## config.mk

```make
export PLATFORM = ihp-sg13g2
export DESIGN_NAME = mem_arbiter_flat
export DESIGN_NICKNAME = d
export VERILOG_FILES = /design/src/rtl/mem_arbiter_if.sv /design/src/rtl/mem_arbiter.sv /design/src/flat_wrapper.sv
export SDC_FILE = /design/constraint.sdc
export NUM_CORES = 1
export LEC_CHECK = 0
export BUFFER_PORTS_ARGS = -buffer_cell sg13g2_buf_2
export CAP_MARGIN = 20
export CELL_PAD_IN_SITES_DETAIL_PLACEMENT = 1
export CELL_PAD_IN_SITES_GLOBAL_PLACEMENT = 1
export CORE_ASPECT_RATIO = 1.25
export CORE_MARGIN = 24
export CORE_UTILIZATION = 43
export DETAILED_ROUTE_END_ITERATION = 12
export HOLD_SLACK_MARGIN = 0.1
export PLACE_DENSITY_LB_ADDON = 0.1
export SYNTH_ARGS = -nofsm -noshare
export SYNTH_HDL_FRONTEND = slang
export SYNTH_SLANG_ARGS = --single-unit
```

## constraint.sdc

```tcl
create_clock -name i_clk -period 3.9 [get_ports i_clk]
set_clock_uncertainty 0.05 [all_clocks]
set_input_delay 0.585 -clock i_clk [delete_from_list [all_inputs] [get_ports i_clk]]
set_output_delay 0.585 -clock i_clk [all_outputs]
set_load 0.01 [all_outputs]
```

## src/rtl/mem_arbiter_if.sv

```systemverilog
// Bus bundle between the fetch stage, the memory stage, the arbiter and the
// downstream memory. Signal names keep their original port names.
interface mem_arbiter_if #(
  parameter int unsigned ADDR_W = 32,
  parameter int unsigned XLEN   = 32
);
  // fetch requester
  logic              i_inst_req;
  logic [ADDR_W-1:0] i_inst_addr;
  logic              o_inst_ack;
  logic [XLEN-1:0]   o_inst_data;
  logic              o_inst_err;
  // memory-stage requester
  logic              i_data_req;
  logic [ADDR_W-1:0] i_data_addr;
  logic [XLEN-1:0]   i_data_wdata;
  logic [2:0]        i_data_funct3;
  logic              i_data_rw;
  logic              o_data_ack;
  logic [XLEN-1:0]   o_data_rdata;
  logic              o_data_err;
  // downstream memory
  logic              o_mem_req;
  logic [ADDR_W-1:0] o_mem_addr;
  logic [XLEN-1:0]   o_mem_wdata;
  logic [2:0]        o_mem_funct3;
  logic              o_mem_rw;
  logic              i_mem_ack;
  logic [XLEN-1:0]   i_mem_rdata;

  // arbiter side
  modport slave (
    input  i_inst_req, i_inst_addr,
    output o_inst_ack, o_inst_data, o_inst_err,
    input  i_data_req, i_data_addr, i_data_wdata, i_data_funct3, i_data_rw,
    output o_data_ack, o_data_rdata, o_data_err,
    output o_mem_req, o_mem_addr, o_mem_wdata, o_mem_funct3, o_mem_rw,
    input  i_mem_ack, i_mem_rdata
  );

  // requesters and memory side
  modport master (
    output i_inst_req, i_inst_addr,
    input  o_inst_ack, o_inst_data, o_inst_err,
    output i_data_req, i_data_addr, i_data_wdata, i_data_funct3, i_data_rw,
    input  o_data_ack, o_data_rdata, o_data_err,
    input  o_mem_req, o_mem_addr, o_mem_wdata, o_mem_funct3, o_mem_rw,
    output i_mem_ack, i_mem_rdata
  );
endinterface

```

## src/rtl/mem_arbiter.sv

```systemverilog
// Two-port memory arbiter: instruction fetch and data access share one
// downstream port. Data has priority, bounded by a burst limit while a fetch
// waits. Each transaction is aborted with an error after TIMEOUT busy cycles.
// Requesters are expected to drop or replace their request in the cycle
// their ack pulse is visible; the arbiter may grant again on that edge.
module mem_arbiter #(
  parameter int unsigned ADDR_W  = 32,
  parameter int unsigned XLEN    = 32,
  parameter int unsigned D_BURST = 4,
  parameter int unsigned TIMEOUT = 255
) (
  input  logic          i_clk,
  input  logic          i_rst_n,
  mem_arbiter_if.slave  bus
);

  localparam logic [3:0]      BURST_MAX = 4'(D_BURST);
  localparam logic [15:0]     WAIT_LAST = 16'(TIMEOUT - 1);
  localparam logic [XLEN-1:0] ZERO_W    = '0;

  typedef enum logic [1:0] {IDLE, BUSY_I, BUSY_D} state_t;

  state_t            state;
  logic [3:0]        burst_cnt;
  logic [15:0]       wait_cnt;
  logic              data_go;
  logic              inst_go;
  logic [ADDR_W-1:0] grant_addr;

  // Grant decision evaluated in IDLE
  always_comb begin
    data_go    = bus.i_data_req && (!bus.i_inst_req || (burst_cnt < BURST_MAX));
    inst_go    = !data_go && bus.i_inst_req;
    grant_addr = data_go ? bus.i_data_addr : bus.i_inst_addr;
  end

  // Arbitration FSM with registered outputs, burst and wait counters
  always_ff @(posedge i_clk or negedge i_rst_n) begin
    if (!i_rst_n) begin
      state            <= IDLE;
      burst_cnt        <= '0;
      wait_cnt         <= '0;
      bus.o_inst_ack   <= 1'b0;
      bus.o_inst_data  <= '0;
      bus.o_inst_err   <= 1'b0;
      bus.o_data_ack   <= 1'b0;
      bus.o_data_rdata <= '0;
      bus.o_data_err   <= 1'b0;
      bus.o_mem_req    <= 1'b0;
      bus.o_mem_addr   <= '0;
      bus.o_mem_wdata  <= '0;
      bus.o_mem_funct3 <= '0;
      bus.o_mem_rw     <= 1'b0;
    end else begin
      bus.o_inst_ack <= 1'b0;
      bus.o_inst_err <= 1'b0;
      bus.o_data_ack <= 1'b0;
      bus.o_data_err <= 1'b0;

      // burst count only tracks data grants made while a fetch is waiting
      if (!bus.i_inst_req)
        burst_cnt <= '0;
      else if (state == IDLE && inst_go)
        burst_cnt <= '0;
      else if (state == IDLE && data_go && burst_cnt < BURST_MAX)
        burst_cnt <= burst_cnt + 4'd1;

      unique case (state)
        IDLE: begin
          wait_cnt <= '0;
          if (data_go) begin
            state            <= BUSY_D;
            bus.o_mem_req    <= 1'b1;
            bus.o_mem_addr   <= grant_addr;
            bus.o_mem_wdata  <= bus.i_data_wdata;
            bus.o_mem_funct3 <= bus.i_data_funct3;
            bus.o_mem_rw     <= bus.i_data_rw;
          end else if (inst_go) begin
            state            <= BUSY_I;
            bus.o_mem_req    <= 1'b1;
            bus.o_mem_addr   <= grant_addr;
            bus.o_mem_wdata  <= ZERO_W;
            bus.o_mem_funct3 <= 3'b010;
            bus.o_mem_rw     <= 1'b0;
          end
        end
        BUSY_I, BUSY_D: begin
          // a downstream ack beats a timeout landing on the same edge
          if (bus.i_mem_ack) begin
            state         <= IDLE;
            bus.o_mem_req <= 1'b0;
            if (state == BUSY_I) begin
              bus.o_inst_ack  <= 1'b1;
              bus.o_inst_data <= bus.i_mem_rdata;
            end else begin
              bus.o_data_ack   <= 1'b1;
              bus.o_data_rdata <= bus.i_mem_rdata;
            end
          end else if (wait_cnt == WAIT_LAST) begin
            state         <= IDLE;
            bus.o_mem_req <= 1'b0;
            if (state == BUSY_I) begin
              bus.o_inst_ack  <= 1'b1;
              bus.o_inst_err  <= 1'b1;
              bus.o_inst_data <= ZERO_W;
            end else begin
              bus.o_data_ack   <= 1'b1;
              bus.o_data_err   <= 1'b1;
              bus.o_data_rdata <= ZERO_W;
            end
          end else begin
            wait_cnt <= wait_cnt + 16'd1;
          end
        end
        default: state <= IDLE;
      endcase
    end
  end

endmodule

```

## src/flat_wrapper.sv

```systemverilog
// flat-port wrapper written by rule: the top's interface ports become plain ports
module mem_arbiter_flat 
#(
  parameter int unsigned ADDR_W  = 32,
  parameter int unsigned XLEN    = 32,
  parameter int unsigned D_BURST = 4,
  parameter int unsigned TIMEOUT = 255
)
  (i_clk, i_rst_n, bus_i_inst_req, bus_i_inst_addr, bus_o_inst_ack, bus_o_inst_data, bus_o_inst_err, bus_i_data_req, bus_i_data_addr, bus_i_data_wdata, bus_i_data_funct3, bus_i_data_rw, bus_o_data_ack, bus_o_data_rdata, bus_o_data_err, bus_o_mem_req, bus_o_mem_addr, bus_o_mem_wdata, bus_o_mem_funct3, bus_o_mem_rw, bus_i_mem_ack, bus_i_mem_rdata);
  mem_arbiter_if #(.ADDR_W(ADDR_W), .XLEN(XLEN)) bus_i ();
  input  logic i_clk;
  input  logic i_rst_n;
  input wire logic [$bits(bus_i.i_inst_req)-1:0] bus_i_inst_req;
  input wire logic [$bits(bus_i.i_inst_addr)-1:0] bus_i_inst_addr;
  output wire logic [$bits(bus_i.o_inst_ack)-1:0] bus_o_inst_ack;
  output wire logic [$bits(bus_i.o_inst_data)-1:0] bus_o_inst_data;
  output wire logic [$bits(bus_i.o_inst_err)-1:0] bus_o_inst_err;
  input wire logic [$bits(bus_i.i_data_req)-1:0] bus_i_data_req;
  input wire logic [$bits(bus_i.i_data_addr)-1:0] bus_i_data_addr;
  input wire logic [$bits(bus_i.i_data_wdata)-1:0] bus_i_data_wdata;
  input wire logic [$bits(bus_i.i_data_funct3)-1:0] bus_i_data_funct3;
  input wire logic [$bits(bus_i.i_data_rw)-1:0] bus_i_data_rw;
  output wire logic [$bits(bus_i.o_data_ack)-1:0] bus_o_data_ack;
  output wire logic [$bits(bus_i.o_data_rdata)-1:0] bus_o_data_rdata;
  output wire logic [$bits(bus_i.o_data_err)-1:0] bus_o_data_err;
  output wire logic [$bits(bus_i.o_mem_req)-1:0] bus_o_mem_req;
  output wire logic [$bits(bus_i.o_mem_addr)-1:0] bus_o_mem_addr;
  output wire logic [$bits(bus_i.o_mem_wdata)-1:0] bus_o_mem_wdata;
  output wire logic [$bits(bus_i.o_mem_funct3)-1:0] bus_o_mem_funct3;
  output wire logic [$bits(bus_i.o_mem_rw)-1:0] bus_o_mem_rw;
  input wire logic [$bits(bus_i.i_mem_ack)-1:0] bus_i_mem_ack;
  input wire logic [$bits(bus_i.i_mem_rdata)-1:0] bus_i_mem_rdata;
  assign bus_i.i_inst_req = bus_i_inst_req;
  assign bus_i.i_inst_addr = bus_i_inst_addr;
  assign bus_o_inst_ack = bus_i.o_inst_ack;
  assign bus_o_inst_data = bus_i.o_inst_data;
  assign bus_o_inst_err = bus_i.o_inst_err;
  assign bus_i.i_data_req = bus_i_data_req;
  assign bus_i.i_data_addr = bus_i_data_addr;
  assign bus_i.i_data_wdata = bus_i_data_wdata;
  assign bus_i.i_data_funct3 = bus_i_data_funct3;
  assign bus_i.i_data_rw = bus_i_data_rw;
  assign bus_o_data_ack = bus_i.o_data_ack;
  assign bus_o_data_rdata = bus_i.o_data_rdata;
  assign bus_o_data_err = bus_i.o_data_err;
  assign bus_o_mem_req = bus_i.o_mem_req;
  assign bus_o_mem_addr = bus_i.o_mem_addr;
  assign bus_o_mem_wdata = bus_i.o_mem_wdata;
  assign bus_o_mem_funct3 = bus_i.o_mem_funct3;
  assign bus_o_mem_rw = bus_i.o_mem_rw;
  assign bus_i.i_mem_ack = bus_i_mem_ack;
  assign bus_i.i_mem_rdata = bus_i_mem_rdata;
  mem_arbiter #(.ADDR_W(ADDR_W), .XLEN(XLEN), .D_BURST(D_BURST), .TIMEOUT(TIMEOUT)) u_core (.i_clk(i_clk), .i_rst_n(i_rst_n), .bus(bus_i));
endmodule
```

==> results of run 1 <==
==> cell type report <==
type	instances	area (um2)	area share
Clock buffer	49	1500	0.0892
Clock inverter	1	5.44	0.000323
Inverter	48	261	0.0155
Multi-Input combinational cell	434	4220	0.250
Sequential cell	159	7790	0.462
Timing Repair Buffer	356	3080	0.183
==> cell families (layout without fill, tap and decap cells) <==
group	Yosys count	in the layout	synth area share
AND/OR/NAND/NOR	236	236	0.162
AO/OA/AOI/OAI	186	186	0.151
multiplexers	5	5	0.00717
XOR/XNOR	7	7	0.00787
flip-flops	159	159	0.603
buffers and inverters	99	454	0.0694
==> flip-flops by register name, indices dropped and copies added (netlist names), 2 cells and up <==
signal / cells
u_core.bus.o_mem_funct3: 3
u_core.burst_cnt: 4
u_core.wait_cnt: 16
u_core.state: 2
u_core.bus.o_mem_addr: 32
u_core.bus.o_mem_wdata: 32
u_core.bus.o_data_rdata: 32
u_core.bus.o_inst_data: 32
==> layer usage <==
metal | global-route usage | part of all wire
Metal2 | 0.250 | 0.56
Metal3 | 0.140 | 0.42
Metal4 | 0.00315 | 0.016
Metal5 | 0 | 0.00026
==> through the flow <==
step / total power (W) / util / setup WS [ns] / hold WS [ns]
6_report: 0.00625 / 0.577 / 2.00 / 0.231
5_1_grt: 0.00650 / 0.577 / 1.81 / 0.250
4_1_cts: 0.00630 / 0.577 / 1.99 / 0.234
3_5_place_dp: 0.00453 / 0.526 / 1.84 / 0.225
3_3_place_gp: 0.00447 / 0.526 / 1.93 / 0.223
2_1_floorplan: 0.00378 / - / 2.43 / 0.215
==> worst max-delay path, stage by stage (launching register included) <==
cell	delay, ns
dfrbpq_1	0.22
nand4_1	0.23
or4_1	0.26
o21ai_1	0.31
nand2b_2	0.22
buf_1	0.20
buf_1	0.15
a21o_1	0.14
==> power groups by stage <==
stage	Sequential (W)	Combinational (W)	Clock (W)
2_1_floorplan	0.00330	0.000475	0
3_3_place_gp	0.00323	0.00124	0
3_5_place_dp	0.00325	0.00128	0
4_1_cts	0.00324	0.00129	0.00178
5_1_grt	0.00327	0.00138	0.00184
6_report	0.00323	0.00126	0.00176
==> worst paths after layout <==
| check | from | end | slack [ns] | cells past startpoint |
|---|---|---|---|---|
| min in group asynchronous | i_rst_n | u_core.bus.o_data_rdata[23] | 0.52 | 2 |
| worst min-delay path | u_core.bus.o_mem_addr[4] | u_core.bus.o_mem_addr[4] | 0.23 | 2 |
| worst max-delay path | u_core.wait_cnt[4] | u_core.bus.o_data_rdata[16] | 2.00 | 7 |
| worst min register to register | u_core.bus.o_mem_addr[4] | u_core.bus.o_mem_addr[4] | 0.23 | 2 |
| max in group asynchronous | i_rst_n | u_core.bus.o_mem_wdata[17] | 2.32 | 6 |
| worst max register to register | u_core.wait_cnt[4] | u_core.bus.o_data_rdata[16] | 2.00 | 7 |
==> synth_stat cells <==
cell | instances | share of area
or4_1 | 1 | 0.0011
xor2_1 | 6 | 0.0067
buf_2 | 2 | 0.0014
a22oi_1 | 3 | 0.0025
a21o_1 | 66 | 0.065
buf_8 | 2 | 0.0037
a221oi_1 | 2 | 0.0022
nand2_1 | 41 | 0.023
nor3_1 | 10 | 0.0070
nand2b_2 | 2 | 0.0022
nor2_2 | 1 | 0.00084
xnor2_1 | 1 | 0.0011
nand3_1 | 46 | 0.032
nor2_1 | 15 | 0.0084
nand4_1 | 6 | 0.0051
mux2_1 | 4 | 0.0056
buf_1 | 41 | 0.023
o21ai_1 | 78 | 0.055
inv_1 | 48 | 0.020
dfrbpq_1 | 159 | 0.60
or3_1 | 1 | 0.00098
nor4_1 | 3 | 0.0025
and2_1 | 103 | 0.072
mux2_2 | 1 | 0.0015
buf_16 | 6 | 0.021
nand2b_1 | 4 | 0.0028
or2_1 | 1 | 0.00070
and3_1 | 2 | 0.0020
a21oi_1 | 37 | 0.026
==> flow_summary.toml, run 1 <==
[clocking]
cts_buffer_depth = 3
path_clk_slew_ns = 0.03
cts_setup_buffers = 0
numCtsBuffers = 49
cts_tree = "built"
clk-insertion-delay-late_ns = 0.37
cts_resized = 0
cts_root_buf = "buf_8"
h-tree-depth = 5
holdBufCountCts = 0
cts_sinks = 159

[synth]
seq_area_frac_synth = 0.603
yosys_warnings = 1
syn-num-nets = 829
ys_types = 29
syn_area_um2 = 12900
ys_seq_elements = 159
synth_cells = 692
syn_avg_cell_area_um2 = 18.7

[layout]
fillCellCount = 1896
layout_common_cells = "buf_2 (273), dfrbpq_1 (159), and2_1 (103), buf_1 (83), o21ai_1 (78)"
drive_above_1_share = 0.311
area_delta_synth_final_pct = 30.6
layout.cells.most_common = "buf_2"
fin_nets = 1185
final_area_um2 = 16900
final_cells = 1047
num_antenna_cells = 0

[timing]
setup_tns_ns = 0
relSlewSlack = 0.803
final_max_slew_viol_count = 0
worst_pin_slew_ns = 0.494
finalHoldViolations = 0
min_period_ns = 1.90
fanout_violations = 1
finalSetupViolations = 0
rsz0062_at_grt = "false"
fmax_mhz = 525
finalCritPeriodShare = 0.488

[routing]
postRouteAntennaNets = 0
drt_iter0_markers = 287
drtPass1Iterations = 5
drc_errors = 0
wire_per_inst_um = 33.5
wl_metal3_um = 14900
via_count = 6125
wl_um = 35100
via_per_inst = 5.85
metal4WireLength_um = 570
drt-metal2-wl_um = 19600

[power]
power.density_nw_per_um2 = 370
internal-power_w = 0.00481
leakage_nw = 800
sw_frac_of_total = 0.230
clkPwrFrac = 0.281
seqPwrFrac = 0.517
comb_power_share = 0.202
vdd_drop_max_mv = 2.90
switchingPower_w = 0.00143

[worst_setup_path]
cp.required_ns = 4.10
worstSetupPathType = "reg2reg"
start_kind = "flop"
worstSetupEndpointType = "flop"
arrival_ns = 2.11
crit_path_max_fanout = 8

[grt]
grt_pass1_wl_um = 52000
grt_remaining_overflow = 0
grt_usage = 0.0950
grt_max_degree = 17
antenna_found_initial = 0
grt_pass1_vias = 6704

[die]
ioPinCount = 274
rows = 50
nWellTaps = 0
start_util = 0.442
die_x_um = 203
die_h_um = 242
dieArea_um2 = 49100
coreArea_um2 = 29200

[outcome]
violations = "fanout limit"
outcome = "finished with violations"

[hold_path]
hold_class = "reg2reg"

[placed_design]
io_buffers = 273
dp_cells = 997
dpl_cell_area_um2 = 15400
gp_congestion = 0.608
place_hpwl_um = 28800

[flow_run]
cap_violations = 0
(Power assumes the default switching activity.)
==> run 2, diff against run 1 <==
Settings changed: ABC_AREA set to 1, CORE_UTILIZATION 43 to 35.
Clock period 3.9 ns to 1.59 ns, I/O delays scaled along.
==> run 2 against run 1 <==
Compared with the run above: the flow still finishes with violations (fanout limit); combinational power rose to 3.6 times the previous value; critical endpoint is now u_core.bus.o_mem_addr[7]; first-iteration DRC count rose by 9.1%; routed wire length rose by 14%.
==> flow_summary.toml, run 2 <==
[grt]
grt_remaining_overflow = 0
grt_usage = 0.0919
grt_pass1_wl_um = 59500
grt_max_degree = 17
antenna_found_initial = 0
grt_pass1_vias = 8000

[clocking]
clk-insertion-delay-late_ns = 0.37
h-tree-depth = 5
cts_tree = "built"
numCtsBuffers = 49
path_clk_slew_ns = 0.03
cts_root_buf = "buf_8"
cts_buffer_depth = 3
cts_sinks = 159

[worst_setup_path]
path_cells = "o21ai_1 -> nand2_2 -> buf_1 -> buf_2 -> a21oi_1 -> a22oi_1 -> dlygate4sd3_1"
rr_worst_depth = 7
worstSetupPathType = "reg2reg"
reg2reg_to = "u_core.bus.o_mem_addr[7]"
reg2reg_from = "u_core.burst_cnt[2]"
reg2reg_slack_ns = 0.12
cp.required_ns = 1.79
arrival_ns = 1.67
start_kind = "flop"
crit_path_max_fanout = 8
critPathSlowestCell = "dlygate4sd3_1"
max_stage_delay_ns = 0.39
worstSetupEndpointType = "flop"

[timing]
worst_pin_slew_ns = 0.245
finalHoldViolations = 0
setup_tns_ns = 0
min_period_ns = 1.47
relSlewSlack = 0.902
final_max_slew_viol_count = 0
finalCritPeriodShare = 0.923
finalSetupViolations = 0
fanout_violations = 1
rsz0062_at_grt = "false"
fmax_mhz = 682

[layout]
final_util = 0.547
final_area_um2 = 19400
fin_nets = 1429
drive_above_1_share = 0.280
area_delta_synth_final_pct = 51.4
layout.cells.most_common = "buf_2"
num_antenna_cells = 0
layout_common_cells = "buf_2 (286), dfrbpq_1 (159), inv_1 (152), dlygate4sd3_1 (134), o21ai_1 (113)"
final_cells = 1291

[synth]
ys_types = 25
synth_cells = 772
netlist_top_cells_count = "dfrbpq_1 (159), inv_1 (152), o21ai_1 (113), nand3_1 (108), nand2_1 (54)"
synthMuxAreaShare = 0
yosysTopAreaCellShare = 0.607
synthTopCellsByArea = "dfrbpq_1 (61%), o21ai_1 (8.0%), nand3_1 (7.6%)"
syn-num-nets = 909
synth-simple-area-share = 0.146
synth-main-ff-cell = "dfrbpq_1"
seq_area_frac_synth = 0.607
yosys_warnings = 1
synth-xor-area-share = 0.00453
synth_compound_area_frac = 0.136
synth_comb_area_leader = "simple AND/OR/NAND/NOR gates"
ys_seq_elements = 159
syn_avg_cell_area_um2 = 16.6
yosysMostFrequentCell = "dfrbpq_1"
yosysTopAreaCell = "dfrbpq_1"
syn_area_um2 = 12800

[outcome]
violations = "fanout limit"
outcome = "finished with violations"

[die]
die_x_um = 219
dieArea_um2 = 57400
nWellTaps = 0
ioPinCount = 274
rows = 55
coreArea_um2 = 35500
die_h_um = 262
start_util = 0.361

[power]
leakage_nw = 1050
power.density_nw_per_um2 = 885
vdd_drop_max_mv = 9.61

[routing]
via_count = 7186
wl_metal3_um = 18500
via_per_inst = 5.57
metal4WireLength_um = 711
wire_per_inst_um = 30.9
top_layer = "Metal5"
postRouteAntennaNets = 0
drc_errors = 0
drt-metal2-wl_um = 20600
drtPass1Iterations = 4
wl_um = 39900
drt_iter0_markers = 313

[placed_design]
io_buffers = 273
place_hpwl_um = 29200
gp_congestion = 0.583
dp_cells = 1107
dpl_cell_area_um2 = 15700

[hold_path]
hold_end = "u_core.state[0]"
hold_class = "in2reg"
whs_path_depth = 4
hold_start = "bus_i_data_req"

[flow_run]
cap_violations = 0
==> run 2: layer usage <==
| layer | up-vias | track usage |
|---|---|---|
| Metal5 | - | 0 |
| Metal4 | 2 | 0.00160 |
| Metal3 | 88 | 0.151 |
| Metal2 | 3407 | 0.222 |
| Metal1 | 3689 | - |
==> run 2: area by class of cell <==
class                      instances  area, um2
sequential                       159       7790
timing repair buffer             517       5560
fill                            2341      16100
multi-input combinational        408       3680
clock inverter                     1       5.44
clock buffer                      49       1500
inverter                         157        876
==> run 2: metrics by stage <==
| stage | hold WS, ns | power (W) | worst slack, ns |
|---|---|---|---|
| 2_1_floorplan | 0.207 | 0.0103 | 0.453 |
| 3_3_place_gp | 0.219 | 0.0125 | 0.234 |
| 3_5_place_dp | 0.225 | 0.0126 | 0.170 |
| 4_1_cts | 0.107 | 0.0172 | 0.0236 |
| 5_1_grt | 0.121 | 0.0180 | 0.00695 |
| 6_report | 0.118 | 0.0172 | 0.123 |
==> run 2: cells by family (layout without fill, tap and decap cells) <==
family,after synthesis,after routing
buffers and inverters,205,724
XOR/XNOR,4,4
AO/OA/AOI/OAI,185,185
AND/OR/NAND/NOR,219,219
flip-flops,159,159
==> run 2: power by group <==
group	switching, W	internal [W]
combinational	0.00258	0.00197
sequential	0.000611	0.00772
clock	0.00133	0.00298
total	0.00452	0.0127
==> run 2: worst max path at each step <==
stage,end,depth (start not counted),start,slack (ns)
after global routing,u_core.bus.o_mem_addr[5],8,u_core.burst_cnt[2],0.007
after CTS,u_core.bus.o_mem_addr[5],8,u_core.burst_cnt[2],0.02
final,u_core.bus.o_mem_addr[7],7,u_core.burst_cnt[2],0.12
after floorplan,u_core.wait_cnt[3],13,u_core.wait_cnt[5],0.45
after global placement,u_core.bus.o_mem_addr[12],8,bus_i_inst_req,0.23
after detailed placement,u_core.bus.o_mem_addr[12],8,bus_i_inst_req,0.17
==> run 2: repair_timing <==
item,CTS,global route
setup buffers,0,0
hold endpoints to repair,138,0
endpoints found under the setup margin,0,4
gates resized for setup,0,6
hold buffers,134,0
==> run 2: critical path: cells and delay by family, from the launching register on <==
kind	cells	cell delay, ns
compound gates	3	0.27
buf+inv	3	0.73
flops	1	0.18
simple gates	1	0.11
==> run 3, diff against run 2 <==
Settings changed: CELL_PAD_IN_SITES_DETAIL_PLACEMENT 1 to not set, CELL_PAD_IN_SITES_GLOBAL_PLACEMENT 1 to not set, CORE_UTILIZATION 35 to 45, PLACE_DENSITY set to 0.77, PLACE_DENSITY_LB_ADDON 0.1 to not set.
==> run 3 against run 2 <==
Compared with the run above: the flow still finishes with violations (fanout limit); cell area is 0.51% lower; via count is 9.7% higher; global-route usage is 2.6 points higher; setup slack worse by 0.060 ns; critical path depth is 1 higher; non-clock buffer count is 5 lower; cell count is 0.39% lower; critical path type unchanged; highest routed layer unchanged.
==> flow_summary.toml, run 3 (synthesis results as in run 2) <==
[power]
vdd_drop_max_mv = 16.4
internal-power_w = 0.0127
leakage_nw = 743
total_power_w = 0.0173
sw_frac_of_total = 0.269
seqPwrFrac = 0.482
clkPwrFrac = 0.249
power.density_nw_per_um2 = 897
comb_power_share = 0.269
switchingPower_w = 0.00466

[worst_setup_path]
critPathSlowestCell = "dlygate4sd3_1"
worstSetupEndpointType = "flop"
worst-path-stages = 8
worstSetupPathType = "reg2reg"
max_stage_delay_ns = 0.39
path_cells = "o21ai_1 -> nand2_1 -> buf_2 -> buf_2 -> buf_2 -> a21oi_1 -> a22oi_1 -> dlygate4sd3_1"
start_kind = "flop"
crit_family = "buffers and inverters"
cp.required_ns = 1.79
cp.buffers_inverters = 4
rr_worst_depth = 8
crit_path_max_fanout = 8
arrival_ns = 1.72
cp_common_cell = "buf_2"

[routing]
postRouteAntennaNets = 0
drt-metal2-wl_um = 19600
top_layer = "Metal5"
wl_um = 42000
wl_metal3_um = 19200
via_per_inst = 6.13
metal4WireLength_um = 3220
wire_per_inst_um = 32.7
drt_iter0_markers = 747
drtPass1Iterations = 5
via_count = 7882
drc_errors = 0

[grt]
grt_max_degree = 17
grt_remaining_overflow = 0
antenna_found_initial = 0
grt_pass1_wl_um = 61400
grt_pass1_vias = 7870
grt_usage = 0.117

[clocking]
clk-insertion-delay-late_ns = 0.36
h-tree-depth = 5
cts_root_buf = "buf_8"
cts_setup_buffers = 0
cts_tree = "built"
cts_buffer_depth = 3
numCtsBuffers = 49
cts_sinks = 159
path_clk_slew_ns = 0.03

[timing]
finalCritPeriodShare = 0.960
fmax_mhz = 655
setup_tns_ns = 0
fanout_violations = 1
finalSetupViolations = 0
min_period_ns = 1.53
finalHoldViolations = 0
hold-worst-slack_ns = 0.151
worst_pin_slew_ns = 0.292
rsz0062_at_grt = "false"
relSlewSlack = 0.884
final_max_slew_viol_count = 0

[layout]
fin_nets = 1424
area_delta_synth_final_pct = 50.6
drive_above_1_share = 0.277
num_antenna_cells = 0
layout_common_cells = "buf_2 (287), dfrbpq_1 (159), inv_1 (153), dlygate4sd3_1 (133), o21ai_1 (113)"
final_cells = 1286
layout.cells.most_common = "buf_2"

[die]
start_util = 0.459
die_h_um = 237
rows = 49
dieArea_um2 = 47100
nWellTaps = 0
ioPinCount = 274
coreArea_um2 = 27900
die_x_um = 199

[placed_design]
io_buffers = 273
gp_congestion = 0.622
place_hpwl_um = 26800
dp_cells = 1103

[hold_path]
hold_class = "in2reg"
whs_path_depth = 4

[flow_run]
cap_violations = 0

[outcome]
outcome = "finished with violations"
violations = "fanout limit"
==> run 3: changes by cell type in the layout (fill, tap and decap cells not counted), sizes merged <==
| cell | previous run | this run |
|---|---|---|
| dlygate4sd3 | 134 | 133 |
| buf | 432 | 428 |
==> run 3: final timing paths <==
| kind | startpoint | end | slack [ns] |
|---|---|---|---|
| worst max-delay path | u_core.burst_cnt[2] | u_core.bus.o_mem_addr[27] | 0.06 |
| worst min-delay path | bus_i_mem_ack | u_core.bus.o_inst_err | 0.15 |
| worst max register to register | u_core.burst_cnt[2] | u_core.bus.o_mem_addr[27] | 0.06 |
| worst min register to register | u_core.burst_cnt[3] | u_core.burst_cnt[3] | 0.23 |
| max in group asynchronous | i_rst_n | u_core.bus.o_mem_funct3[2] | 0.86 |
| min in group asynchronous | i_rst_n | u_core.burst_cnt[3] | 0.25 |
==> run 3: per-layer routing <==
layer	vias to the layer above	GRT usage
Metal5	-	0
Metal4	10	0.0126
Metal3	470	0.186
Metal2	3725	0.283
Metal1	3677	-
==> run 3: final cells by class <==
class	instances	area (um2)
clock inverters	1	5.44
repair buffers	512	5470
clock buffers	49	1500
fillers	1125	8600
multi-input cells	408	3680
flip-flops and latches	159	7790
inverters	157	875
==> run 3: power by group through the flow <==
stage | Sequential [W] | Clock [W] | Combinational, W
5_1_grt | 0.00845 | 0.00452 | 0.00507
2_1_floorplan | 0.00853 | 0 | 0.00176
3_3_place_gp | 0.00828 | 0 | 0.00403
3_5_place_dp | 0.00828 | 0 | 0.00413
6_report | 0.00835 | 0.00431 | 0.00467
4_1_cts | 0.00827 | 0.00433 | 0.00441
==> run 3: timing repair <==
action / in CTS / in global routing
setup endpoints to repair: 0 / 7
endpoints found under the hold margin: 136 / 0
hold buffers: 133 / 0
resized for setup: 0 / 5
==> run 3: through the flow <==
step / worst slack (ns) / util / instance area (um2)
finish: 0.0630 / 0.692 / 19300
global route: 0.00633 / 0.692 / 19300
CTS: 0.0152 / 0.692 / 19300
detailed placement: 0.171 / 0.560 / 15600
global placement: 0.251 / 0.560 / 15600
floorplan: 0.453 / - / 12800
==> run 3: worst min-delay path, delay by kind of cell <==
| family | cells | cell delay (ns) |
|---|---|---|
| and+or+nand+nor | 2 | 0.12 |
| buffers and inverters | 2 | 0.17 |
